$ cat src/rtl/key_event_fifo_pkg.sv
// Shared key-code definitions for the keypad path (key_event_fifo, password_lock).
// Optional feature macro used by key_event_fifo: KEY_EVENT_SERIALIZE_EN.
package key_event_pkg;

    localparam int KEY_NUM    = 16;
    localparam int KEY_CODE_W = 4;

    typedef logic [KEY_CODE_W-1:0] key_code_t;

    localparam key_code_t KEY_CODE_0   = 4'h0;
    localparam key_code_t KEY_CODE_1   = 4'h1;
    localparam key_code_t KEY_CODE_2   = 4'h2;
    localparam key_code_t KEY_CODE_3   = 4'h3;
    localparam key_code_t KEY_CODE_4   = 4'h4;
    localparam key_code_t KEY_CODE_5   = 4'h5;
    localparam key_code_t KEY_CODE_6   = 4'h6;
    localparam key_code_t KEY_CODE_7   = 4'h7;
    localparam key_code_t KEY_CODE_8   = 4'h8;
    localparam key_code_t KEY_CODE_9   = 4'h9;
    localparam key_code_t KEY_CODE_CLR = 4'hC;
    localparam key_code_t KEY_CODE_ENT = 4'hF;

endpackage

$ cat src/rtl/key_event_fifo_encoder.sv
// Lowest-set-bit priority encoder for the key_trigger vector.
// 'any' flags a non-zero vector, 'multi' flags two or more set bits.
module key_onehot_encoder
    import key_event_pkg::*;
#(
    parameter int N = KEY_NUM
) (
    input  logic [N-1:0] vec,
    output key_code_t    code,
    output logic         any,
    output logic         multi
);

    // Scan from the top down so the lowest set index is the last one written
    always_comb begin
        code = '0;
        for (int i = N - 1; i >= 0; i--) begin
            if (vec[i]) begin
                code = KEY_CODE_W'(i);
            end
        end
        any   = |vec;
        multi = (vec & (vec - N'(1))) != '0;
    end

endmodule

$ cat src/rtl/key_event_fifo.sv
// Keypad event FIFO: encodes key_trigger pulses into 4-bit codes and queues
// them in a first-word-fall-through FIFO with a valid/ready consumer port.
// Optional macro KEY_EVENT_SERIALIZE_EN: multi-key vectors are held in a
// pending register and pushed one code per cycle instead of being dropped.
module key_event_fifo #(
    parameter int KEY_NUM = 16,
    parameter int DEPTH   = 8,
    localparam int CNT_W  = $clog2(DEPTH) + 1
) (
    input  logic               clk,
    input  logic               rstn,
    input  logic [KEY_NUM-1:0] key_trigger,
    input  logic               clr,
    output logic               evt_valid,
    input  logic               evt_ready,
    output logic [3:0]         evt_code,
    output logic [CNT_W-1:0]   evt_count,
    output logic               full,
    output logic               overflow,
    output logic               multi_drop
);

    import key_event_pkg::*;

    localparam int AW = $clog2(DEPTH);

    key_code_t          mem [DEPTH];
    logic [CNT_W-1:0]   wr_ptr;
    logic [CNT_W-1:0]   rd_ptr;
    logic [CNT_W-1:0]   wr_next;
    logic [CNT_W-1:0]   rd_next;
    logic [CNT_W-1:0]   count_next;
    logic [KEY_NUM-1:0] enc_in;
    key_code_t          enc_code;
    logic               enc_any;
    logic               enc_multi;
    logic               do_pop;
    logic               do_push;

`ifdef KEY_EVENT_SERIALIZE_EN
    logic [KEY_NUM-1:0] pend_q;
    logic [KEY_NUM-1:0] pend_next;

    assign enc_in     = pend_q | key_trigger;
    assign multi_drop = 1'b0;
`else
    assign enc_in = key_trigger;
`endif

    key_onehot_encoder #(
        .N(KEY_NUM)
    ) u_encoder (
        .vec  (enc_in),
        .code (enc_code),
        .any  (enc_any),
        .multi(enc_multi)
    );

    // Handshake decisions and next pointer values; a full FIFO still accepts a push when it pops
    always_comb begin
        do_pop     = evt_valid && evt_ready;
        do_push    = enc_any && (!full || do_pop);
        wr_next    = wr_ptr + CNT_W'(do_push);
        rd_next    = rd_ptr + CNT_W'(do_pop);
        count_next = wr_next - rd_next;
`ifdef KEY_EVENT_SERIALIZE_EN
        pend_next  = do_push ? (enc_in & (enc_in - KEY_NUM'(1))) : enc_in;
`endif
    end

    // Pointer, status and sticky-flag registers; clr outranks push and pop
    always_ff @(posedge clk or negedge rstn) begin
        if (!rstn) begin
            wr_ptr     <= '0;
            rd_ptr     <= '0;
            evt_count  <= '0;
            evt_valid  <= 1'b0;
            full       <= 1'b0;
            overflow   <= 1'b0;
`ifdef KEY_EVENT_SERIALIZE_EN
            pend_q     <= '0;
`else
            multi_drop <= 1'b0;
`endif
        end else if (clr) begin
            wr_ptr     <= '0;
            rd_ptr     <= '0;
            evt_count  <= '0;
            evt_valid  <= 1'b0;
            full       <= 1'b0;
            overflow   <= 1'b0;
`ifdef KEY_EVENT_SERIALIZE_EN
            pend_q     <= '0;
`else
            multi_drop <= 1'b0;
`endif
        end else begin
            wr_ptr    <= wr_next;
            rd_ptr    <= rd_next;
            evt_count <= count_next;
            evt_valid <= count_next != '0;
            full      <= count_next == CNT_W'(DEPTH);
`ifdef KEY_EVENT_SERIALIZE_EN
            pend_q    <= pend_next;
            if ((pend_q != '0) && ((key_trigger & pend_q) != '0)) begin
                overflow <= 1'b1;
            end
`else
            if (enc_any && full && !do_pop) begin
                overflow <= 1'b1;
            end
            if (enc_multi) begin
                multi_drop <= 1'b1;
            end
`endif
        end
    end

    // Storage array, written at the tail; contents need no reset
    always_ff @(posedge clk) begin
        if (do_push && !clr) begin
            mem[wr_ptr[AW-1:0]] <= enc_code;
        end
    end

    assign evt_code = evt_valid ? mem[rd_ptr[AW-1:0]] : '0;

endmodule

$ cat config.mk
export PLATFORM = ihp-sg13g2
export DESIGN_NAME = key_event_fifo
export DESIGN_NICKNAME = d
export VERILOG_FILES = /design/src/rtl/key_event_fifo_pkg.sv /design/src/rtl/key_event_fifo_encoder.sv /design/src/rtl/key_event_fifo.sv
export SDC_FILE = /design/constraint.sdc
export NUM_CORES = 1
export LEC_CHECK = 0
export BUFFER_PORTS_ARGS = -buffer_cell sg13g2_buf_2
export CELL_PAD_IN_SITES_DETAIL_PLACEMENT = 0
export CELL_PAD_IN_SITES_GLOBAL_PLACEMENT = 1
export CORE_ASPECT_RATIO = 0.9
export CORE_MARGIN = 30
export CORE_UTILIZATION = 30
export CTS_BUF_LIST = sg13g2_buf_8
export DETAILED_ROUTE_END_ITERATION = 8
export PLACE_DENSITY = 0.53
export SYNTH_ARGS = -nofsm -noshare
export SYNTH_HDL_FRONTEND = slang
export SYNTH_SLANG_ARGS = --single-unit
$ cat constraint.sdc
create_clock -name clk -period 1.7 [get_ports clk]
set_input_delay 0.255 -clock clk [delete_from_list [all_inputs] [get_ports clk]]
set_output_delay 0.255 -clock clk [all_outputs]
set_load 0.1 [all_outputs]
; After elaboration in Yosys (flattened, before gate mapping)
; Memories as Yosys holds them, arrays and structs flattened.
; Index checks and enable logic that the tools add are counted.
[word_totals]
reg_bits = 16
latch_bits = 0
mem_bits_rw = 32
mem_bits_ro = 0
input_bits = 20
memories = 1
[op_classes]
add_sub_neg = 4
mul = 0
div = 0
order_cmp = 0
eq_ne = 1
shift = 0
mux = 28
n_bitwise = 1
reduce_logical = 14
[memory_table]
columns = name, depth, width, rd, rd_clocked_by_memory_dff, wr, line_no
row1 = mem, 8, 4, 1, 0, 1, key_event_fifo.sv:27  ; key_code_t mem [DEPTH];
[ops]
columns = op, n
row1 = 4-bit 2-to-1 mux, 20
row2 = 16-bit AND, 1
row3 = 16-bit nonzero test, 1
row4 = 16-bit OR reduction, 1
row5 = 16-bit by 1-bit subtractor with 16-bit output (second input constant), 1
row6 = 4-bit by 1-bit adder with 4-bit output, 2
row7 = 1-bit 2-to-1 mux, 8
row8 = 1-bit logical AND, 5
row9 = 4-bit equality test (second input constant), 1
row10 = 2-bit nonzero test, 2
row11 = 4-bit nonzero test, 1
row12 = 4-bit subtractor, 1
row13 = 1-bit zero test, 3
row14 = 1-bit logical OR, 1

; Longest topological paths before layout
; Gate-level depths: netlist of the first run.
[depth]
depth_word = 16
ltp_mapped = 11
depth_no_buf = 8

; Cells and area by module
; A second synthesis of the first run with hierarchy kept.
[hier_totals]
hier_cells = 265
hier_area_um2 = 4978.5
[by_module_without_submodules]
columns = module, n_inst, cells_per_inst, area_each_um2, seq_area_each_um2
row1 = key_event_fifo, 1, 206, 4401.6, 2351.5
row2 = key_onehot_encoder, 1, 59, 576.9, 0.0

; Least setup slack after synthesis of the first run
; OpenSTA, ideal clock, no wires.
[synth_timing]
kind = register to register
startpoint = register evt_valid
endpoint = register evt_valid
setup_time_ns = 0.119
arrival_time_ns = 1.690
slack_ns = -0.109
stages_incl_launch_ff = 10
cell_sequence = dfrbpq_1 > buf_2 > nand2_2 > xnor2_1 > or4_1 > o21ai_1 > a22oi_1 > a22oi_1 > mux2_2 > a21o_1
[synth_via]
elab_chain_len = 7
elab_cells_between_ends = 8
cone_classes = add/sub: 3 / mux: 1 / reduce/logical: 4
[synth_rtl]
columns = element, line_no
row1 = "start, declared", key_event_fifo.sv:14  ; output logic evt_valid,
row2 = "start signal, assigned", key_event_fifo.sv:77  ; evt_valid <= 1'b0;
row3 = "start signal, assigned", key_event_fifo.sv:89  ; evt_valid <= 1'b0;
row4 = "start signal, assigned", key_event_fifo.sv:101  ; evt_valid <= count_next != '0;
row5 = 1-bit logical AND *, key_event_fifo.sv:61  ; do_pop = evt_valid && evt_ready;
row6 = 1-bit logical OR, key_event_fifo.sv:62  ; do_push = enc_any && (!full || do_pop);
row7 = 1-bit logical AND, key_event_fifo.sv:62
row8 = 4-bit by 1-bit adder with 4-bit output, key_event_fifo.sv:63  ; wr_next = wr_ptr + CNT_W'(do_push);
row9 = 4-bit subtractor *, key_event_fifo.sv:65  ; count_next = wr_next - rd_next;
row10 = 4-bit nonzero test *, key_event_fifo.sv:101
row11 = 1-bit 2-to-1 mux *, key_event_fifo.sv:85  ; end else if (clr) begin
; Mark *: on every way between the ends. The rest lies on a longest branch, timed or not.
; A chain may end at the register's enable or synchronous reset.

; Final worst setup path of the first run
[layout_timing]
startpoint = input key_trigger[9]
endpoint = register evt_valid
[layout_via]
elab_chain_len = 6
[layout_rtl]
columns = element, line_no
row1 = "start, declared", key_event_fifo.sv:12  ; input logic [KEY_NUM-1:0] key_trigger,
row2 = 16-bit OR reduction, key_event_fifo_encoder.sv:22  ; any = |vec;
row3 = 1-bit logical AND, key_event_fifo.sv:62
row4 = 4-bit by 1-bit adder with 4-bit output, key_event_fifo.sv:63
row5 = 4-bit subtractor, key_event_fifo.sv:65
row6 = 4-bit nonzero test, key_event_fifo.sv:101
row7 = 1-bit 2-to-1 mux, key_event_fifo.sv:85
; Every way passes these cells.

==> results of run 1 <==
power by group through the flow:
stage / registers [mW] / logic (mW) / clock network [mW]
after global routing: 1.77 / 0.545 / 0.769
after floorplan: 1.82 / 0.299 / 0
final: 1.76 / 0.498 / 0.701
after CTS: 1.76 / 0.503 / 0.722
after detailed placement: 1.78 / 0.500 / 0
after global placement: 1.78 / 0.501 / 0
flip-flops by register name, summed over array words and instances (netlist names):
| name | count |
|---|---|
| evt_count | 4 |
| evt_valid | 1 |
| full | 1 |
| mem | 32 |
| multi_drop | 1 |
| overflow | 1 |
| rd_ptr | 4 |
| wr_ptr | 4 |
synthesized netlist by cell type (all sizes together):
cell type	n
and4	2
o21ai	13
or2	7
nand3	13
nor2b	4
nand2	16
a21o	5
buf	12
nand2b	1
dfrbpq	48
inv	13
mux2	38
xor2	4
a221oi	4
nor3	11
xnor2	13
a22oi	5
a21oi	14
nor2	28
or4	3
and2	7
tiehi	1
nand4	5
nor4	12
mux4	8
per-stage QoR:
stage               TNS (ps)  instances  worst slack, ps  cell area, µm²
floorplan                  0        318             61.2            5430
global placement        -523        397             -108            6070
detailed placement      -840        397             -181            6070
CTS                        0        413             18.1            6320
global route               0        413             27.1            6350
finish                     0        413              146            6350
cells by family (layout without fill, tap and decap cells):
| logic type | count (synthesis) | count (layout) | synth area share (%) |
|---|---|---|---|
| AOI/OAI and AO/OA | 41 | 41 | 8.09 |
| xor gates and xnor gates | 17 | 17 | 4.74 |
| buffers and inverters | 25 | 120 | 3.56 |
| DFF | 48 | 48 | 45.2 |
| muxes | 46 | 46 | 19.1 |
| other | 1 | 32 | 0.139 |
| and+or+nand+nor | 109 | 109 | 19.1 |
repair_timing:
| action | 4_1_cts | 5_1_grt |
|---|---|---|
| setup endpoints to repair | 0 | 7 |
| resized for setup | 0 | 4 |
| hold endpoints to repair | 0 | 0 |
worst max-delay path by stage:
stage	slack [ps]	startpoint	depth (start not counted)	end
2_1_floorplan	60	evt_valid	9	evt_valid
3_3_place_gp	-110	key_trigger[3]	9	evt_valid
3_5_place_dp	-180	key_trigger[3]	9	evt_valid
4_1_cts	20	key_trigger[3]	9	evt_valid
5_1_grt	30	key_trigger[3]	9	evt_valid
6_report	150	key_trigger[9]	11	evt_valid
metal layers:
layer | GRT usage (%) | share of wire (%) | vias up
Metal1 | - | - | 1301
Metal2 | 9.40 | 51 | 1090
Metal3 | 6.90 | 48 | 22
Metal4 | 0 | 0.52 | 0
Metal5 | 0 | 0 | -
cell usage in the layout, fill, tap and decap left out, types with 13 or more instances in the layout:
cell type	instances
dfrbpq_1	47
o21ai_1	13
buf_2	32
inv_1	20
tiehi	32
buf_1	56
nand2_1	15
a21oi_1	14
xnor2_1	13
mux2_1	37
nand3_1	13
nor2_1	27
layout make-up:
class                      instances  area, µm²  area share [%]
clock inverter                     7       38.1           0.600
inverter                          13       70.8            1.11
tie                               32        232            3.66
sequential                        48       2350            37.1
multi-input combinational        213       2690            42.4
timing repair buffer              91        749            11.8
clock buffer                       9        212            3.34
==> flow_summary.toml, run 1 <==
[die]
pin_count = 32
core_um2 = 16700
initial_utilization_pct = 31.1
die_h_um = 185
die_x_um = 199
dieArea_um2 = 36800
std_cell_rows = 32
taps = 0

[timing]
period_needed_ps = 1550
max_slew.worst_pin.slew_ps = 582
timing.final.crit_share_pct = 91.4
final-hold-violation-count = 0
hold_slack_ps = 297
drv_slew = 0
setup_viol_count_final = 0
max_freq_mhz = 643
drv_fanout = 0
finalClockSkew_ps = 1.48
rsz0062_at_grt = "false"
slew_headroom_pct = 76.8

[finish]
final_nets = 428
layout-drive-gt1-share_pct = 13.1
final.fill_count = 1086
n_antenna_cell = 0
utilization_pct = 38.0
area_delta_synth_final_pct = 22.0

[pwr]
pwr-share-comb_pct = 16.8
p_sw_uw = 636
p_per_area_nw_per_um2 = 466
p_sw_share_pct = 21.5
seqPwrFrac_pct = 59.5
p_int_mw = 2.32
irDropWorstVdd_mv = 4.50
p_clk_share_pct = 23.7
p_total_mw = 2.96
p_leak_nw = 672

[critical_path]
critPathArrivalTime_ps = 1620
cp_top_family = "compound AO/OA/AOI/OAI gates"
crit_path_start_kind = "input port"
worstPathMaxFanout = 7
crit_path_max_incr_delay_ps = 210
reg2reg_to = "evt_valid"
end_kind = "flip-flop"
r2r.worst_path.cells = 8
r2r_slack_ps = 160
crit_required_ps = 1760
critPathBufInv = 3
worstSetupPathType = "input port to flip-flop"
r2r-start = "rd_ptr[0]"
cp_cell_sequence = "buf_2 > nor4_2 > buf_1 > nand4_1 > buf_8 > nand3_1 > a21o_1 > a22oi_1 > a22oi_1 > mux2_2 > a21o_1"
critPathSlowestCell = "mux2_2"

[synth]
ys_warn_count = 1
synth.area.top_cells = "dfrbpq_1 45%, mux2_1 13%, mux4_1 5.9%, nor2_1 3.8%, xnor2_1 3.6%"
yosysTopAreaCell = "dfrbpq_1"
synth.avg_cell_area_um2 = 18.1
synth_top_area_share_pct = 45.2
ys_seq_area_share_pct = 45.2
postSynthCellCount = 287
ys_types = 32
netlist_area_um2 = 5200
ys_seq_elements = 48

[clocking]
clockBufferDepth = 2
clk_latency_ps = 180
clock-sinks = 48
h-tree-depth = 3
tritoncts = "done"
cts-hold-fix-buffers = 0
cts_made_buffers = 9
cts_setup_buffers = 0
clk_pin_slew_ps = 30
cts_root_buf = "buf_8"

[grt]
grt_pass1_vias = 2600
grt_max_degree = 9
grt_first_pass_wirelength_mm = 16.6
antenna_found_initial = 0
grt_usage_pct = 4.01
overflow = 0

[drt]
dr.first_iter.drc_count = 82
dr.pass1.iters = 4
routed_wl_mm = 10.5
dr_wl_metal4_um = 55
antenna_left = 0
wire_per_inst_um = 25.5
drt-metal2-wl_mm = 5.41
dr_wl_metal3_mm = 5.08
drt-vias-per-instance = 5.84
vias = 2413
drcViolationCount = 0

[placed_design]
place.gp.congestion = 0.494
port_buffers = 31
dp_hpwl_mm = 8.46

[outcome]
outcome = "completed"

[job]
drv_cap = 0

[hold_path]
hold_class = "input port to asynchronous set/reset pin"
Power figures use the tool's default switching activity.
==> inputs of run 2 (changes only) <==
Settings changed: CORE_UTILIZATION 30 to 45, MAX_ROUTING_LAYER from default to Metal4, PLACE_DENSITY 0.53 to 0.76, SKIP_LAST_GASP from default to 1.
==> run 2 against run 1 <==
  * Hold slack improved by 5.8 ps
  * Register-to-register slack got worse by 50 ps
  * Maximum frequency decreased by 5.0%
  * Total power decreased by 0.30%
  * Critical path depth decreased by 1
  * Critical path type unchanged
  * Critical endpoint unchanged
  * Largest power group unchanged
==> flow_summary.toml, run 2 (synthesis results as in run 1) <==
[grt]
grt_max_degree = 9
grt_first_pass_wirelength_mm = 15.9
grt_usage_pct = 6.83
antenna_found_initial = 0
grt_pass1_vias = 2479
overflow = 0

[placed_design]
place_ws_ps = -124
dp_hpwl_mm = 7.87
place_area_um2 = 5960
port_buffers = 31
place_inst = 386
place.gp.congestion = 0.617

[timing]
timing.final.crit_share_pct = 96.3
setup_tns_ps = 0
drv_fanout = 0
rsz0062_at_grt = "true"
period_needed_ps = 1640
max_slew.worst_pin.slew_ps = 658
setup_slack_ps = 63.7
slew_headroom_pct = 73.7
setup_viol_count_final = 0
finalClockSkew_ps = 1.46
drv_slew = 0
hold_slack_ps = 303
final-hold-violation-count = 0
max_freq_mhz = 611

[finish]
n_antenna_cell = 0
final_nets = 418
area_delta_synth_final_pct = 19.8
seq_area_um2 = 2350
stdcell_area_um2 = 6230
layout-drive-gt1-share_pct = 12.7
largest_register_ffs = 32
final_cells = 403
utilization_pct = 56.2
multi_input_area_um2 = 2670
final.fill_count = 593
layout_common_cells = "47 x dfrbpq_1, 47 x buf_1, 37 x mux2_1, 33 x buf_2, 32 x tiehi"

[drt]
dr.pass1.iters = 4
antenna_left = 0
dr.first_iter.drc_count = 109
drcViolationCount = 0
routed_wl_mm = 10.2
drt-vias-per-instance = 5.96
wire_per_inst_um = 25.2
vias = 2401

[clocking]
h-tree-depth = 3
clock-sinks = 48
clk_latency_ps = 170
cts_root_buf = "buf_8"
clockBufferDepth = 2
clk_pin_slew_ps = 30
tritoncts = "done"
cts_made_buffers = 9

[die]
core_um2 = 11100
initial_utilization_pct = 46.9
die_x_um = 173
die_h_um = 162
dieArea_um2 = 28100
taps = 0
std_cell_rows = 26
pin_count = 32

[critical_path]
cp_top_family = "simple AND/OR/NAND/NOR gates"
worstSetupPathType = "input port to flip-flop"
worstPathMaxFanout = 6
critPathArrivalTime_ps = 1700
cp_common_cell = "a22oi_1"
critPathBufInv = 2
crit_required_ps = 1760
cp_cell_sequence = "buf_2 > nor4_1 > and4_2 > nor2_2 > buf_1 > o21ai_1 > a22oi_1 > a22oi_1 > mux2_2 > a21o_1"
crit_path_start_kind = "input port"
critPathSlowestCell = "and4_2"
end_kind = "flip-flop"
crit_path_max_incr_delay_ps = 280

[hold_path]
hold_class = "flip-flop to flip-flop"

[pwr]
p_per_area_nw_per_um2 = 474
irDropWorstVdd_mv = 5.64
p_leak_nw = 337
p_total_mw = 2.95

[job]
drv_cap = 0

[outcome]
outcome = "completed"
[run 2: worst min-delay path: cells and delay by family, from the launching register on]
kind,cells,cell delay (ps)
compound gates,1,50
flops,1,180
simple gates,1,40
[run 2: cell type report]
class / instances / share of cell area, %
Sequential cell: 48 / 37.7
Clock inverter: 7 / 0.611
Inverter: 13 / 1.14
Multi-Input combinational cell: 213 / 42.9
Timing Repair Buffer: 81 / 10.5
Tie cell: 32 / 3.73
Clock buffer: 9 / 3.41
[run 2: final timing paths]
| path | start | end | slack [ps] | depth (start not counted) |
|---|---|---|---|---|
| min in group asynchronous | rstn | overflow | 310 | 1 |
| min | overflow | overflow | 300 | 2 |
| max reg2reg | wr_ptr[0] | mem[7][1] | 110 | 5 |
| max | key_trigger[3] | evt_valid | 60 | 10 |
| max in group asynchronous | rstn | rd_ptr[1] | 1140 | 2 |
| min reg2reg | overflow | overflow | 300 | 2 |
[run 2: power by group]
group | switching [mW] | internal, mW | total [mW]
clock | 0.294 | 0.402 | 0.696
combinational | 0.287 | 0.205 | 0.492
sequential | 0.0514 | 1.71 | 1.76
[run 2: per-layer routing]
layer / up-vias / wire length [µm] / track usage, %
Metal1: 1276 / - / -
Metal5: - / 0 / -
Metal3: 57 / 4550 / 7.80
Metal4: 0 / 285 / 0.0637
Metal2: 1068 / 5330 / 12.3
[run 2: what timing repair did]
| item | CTS | global route |
|---|---|---|
| setup buffers | 0 | 1 |
| endpoints found under the hold margin | 0 | 0 |
| hold buffers | 0 | 0 |
| resized for setup | 0 | 3 |
| setup endpoints to repair | 0 | 14 |
==> inputs of run 3 (changes only) <==
Settings changed: CORE_UTILIZATION 45 to 49, PLACE_DENSITY 0.76 to 0.79, SLEW_MARGIN from default to 15.
Clock period 1.7 ns to 1.6 ns, I/O delays scaled along.
==> run 3 against run 2 <==
  * Combinational power grew 7.7%
  * Wire length is 1.9% lower
  * Clock skew up 0.96 ps
==> flow_summary.toml, run 3 (synthesis results as in run 1) <==
[outcome]
outcome = "completed"

[die]
initial_utilization_pct = 51.0
die_h_um = 158
pin_count = 32
taps = 0
core_um2 = 10200
die_x_um = 169
dieArea_um2 = 26600
std_cell_rows = 25

[drt]
vias = 2447
routed_wl_mm = 9.97
dr_wl_metal4_um = 236
dr_wl_metal3_mm = 4.59
drt-vias-per-instance = 5.85
wire_per_inst_um = 23.8
drt-metal2-wl_mm = 5.14
dr.pass1.iters = 4
dr.first_iter.drc_count = 110
drcViolationCount = 0
antenna_left = 0

[timing]
slew_headroom_pct = 79.1
rsz0062_at_grt = "true"
finalClockSkew_ps = 2.42
setup_viol_count_final = 0
setup_tns_ps = 0
hold_slack_ps = 255
drv_fanout = 0
drv_slew = 0
final-hold-violation-count = 0
timing.final.crit_share_pct = 94.4
max_freq_mhz = 662
max_slew.worst_pin.slew_ps = 525
period_needed_ps = 1510

[clocking]
cts_root_buf = "buf_8"
clk_pin_slew_ps = 30
h-tree-depth = 3
clock-sinks = 48
tritoncts = "done"
clockBufferDepth = 2
clk_latency_ps = 170
cts-hold-fix-buffers = 0
cts_made_buffers = 9

[finish]
multi_input_area_um2 = 2690
largest_register_ffs = 32
layout_common_cells = "55 x buf_1, 47 x dfrbpq_1, 37 x mux2_1, 36 x buf_2, 32 x tiehi"
final_common_cell = "buf_1"
final.fill_count = 532
stdcell_area_um2 = 6410
n_antenna_cell = 0
final_cells = 418
seq_area_um2 = 2350
area_delta_synth_final_pct = 23.2
layout-drive-gt1-share_pct = 14.4
final_nets = 433

[pwr]
p_per_area_nw_per_um2 = 490
irDropWorstVdd_mv = 4.30
p_leak_nw = 270

[grt]
grt_first_pass_wirelength_mm = 16.1
grt_max_degree = 9
overflow = 0
grt_pass1_vias = 2624
grt_usage_pct = 7.33
antenna_found_initial = 0

[placed_design]
place_area_um2 = 6090
place_inst = 400
port_buffers = 31
place.gp.congestion = 0.600
dp_hpwl_mm = 8.07

[critical_path]
crit_path_start_kind = "flip-flop"
critPathArrivalTime_ps = 1560
worstSetupPathType = "flip-flop to flip-flop"
r2r.worst_path.cells = 5
worstPathMaxFanout = 6
crit_required_ps = 1650
end_kind = "flip-flop"

[hold_path]
hold_class = "input port to asynchronous set/reset pin"

[job]
drv_cap = 0
-- run 3: power by group --
group	total, mW	switching, mW	internal, mW
Combinational	0.530	0.303	0.227
Clock	0.735	0.308	0.427
Sequential	1.88	0.0554	1.82
Total	3.14	0.666	2.47
-- run 3: final timing paths --
kind,from,to,slack [ps]
worst max-delay path,evt_valid,mem[3][3],90
worst min-delay path,rstn,multi_drop,260
worst max register to register,evt_valid,mem[3][3],90
worst min register to register,overflow,overflow,310
max in group asynchronous,rstn,wr_ptr[0],1080
min in group clk,overflow,overflow,310
-- run 3: stage by stage --
| step | utilization, % | power (mW) | setup slack [ps] |
|---|---|---|---|
| floorplan | - | 2.26 | -11.2 |
| global placement | 59.7 | 2.41 | -142 |
| detailed placement | 59.7 | 2.42 | -202 |
| CTS | 62.3 | 3.15 | 24.3 |
| global route | 62.8 | 3.26 | -5.18 |
| finish | 62.8 | 3.14 | 90.0 |
-- run 3: timing repair --
action	CTS	global route
resized for setup	2	8
pin swaps	0	5
setup buffers	0	2
cloned	0	0
setup endpoints to repair	5	10
-- run 3: layout make-up --
cell class	instances	share of cell area, %
Multi-Input combinational cell	213	42.0
Timing Repair Buffer	96	12.6
Inverter	13	1.10
Clock buffer	9	3.31
Clock inverter	7	0.595
Tie cell	32	3.62
Sequential cell	48	36.7
-- run 3: critical path, stage by stage (launching register included) --
cell and delay [ps]:
dfrbpq_2 220, nand2_2 70, a21oi_1 150, nand2_1 220, nor4_1 470, mux2_1 260
-- run 3: routing by layer --
metal	GRT usage, %	vias to the layer above	share of wire [%]
Metal4	0.0517	0	2.4
Metal2	12.9	1082	52
Metal1	-	1309	-
Metal5	-	-	0
Metal3	8.60	56	46
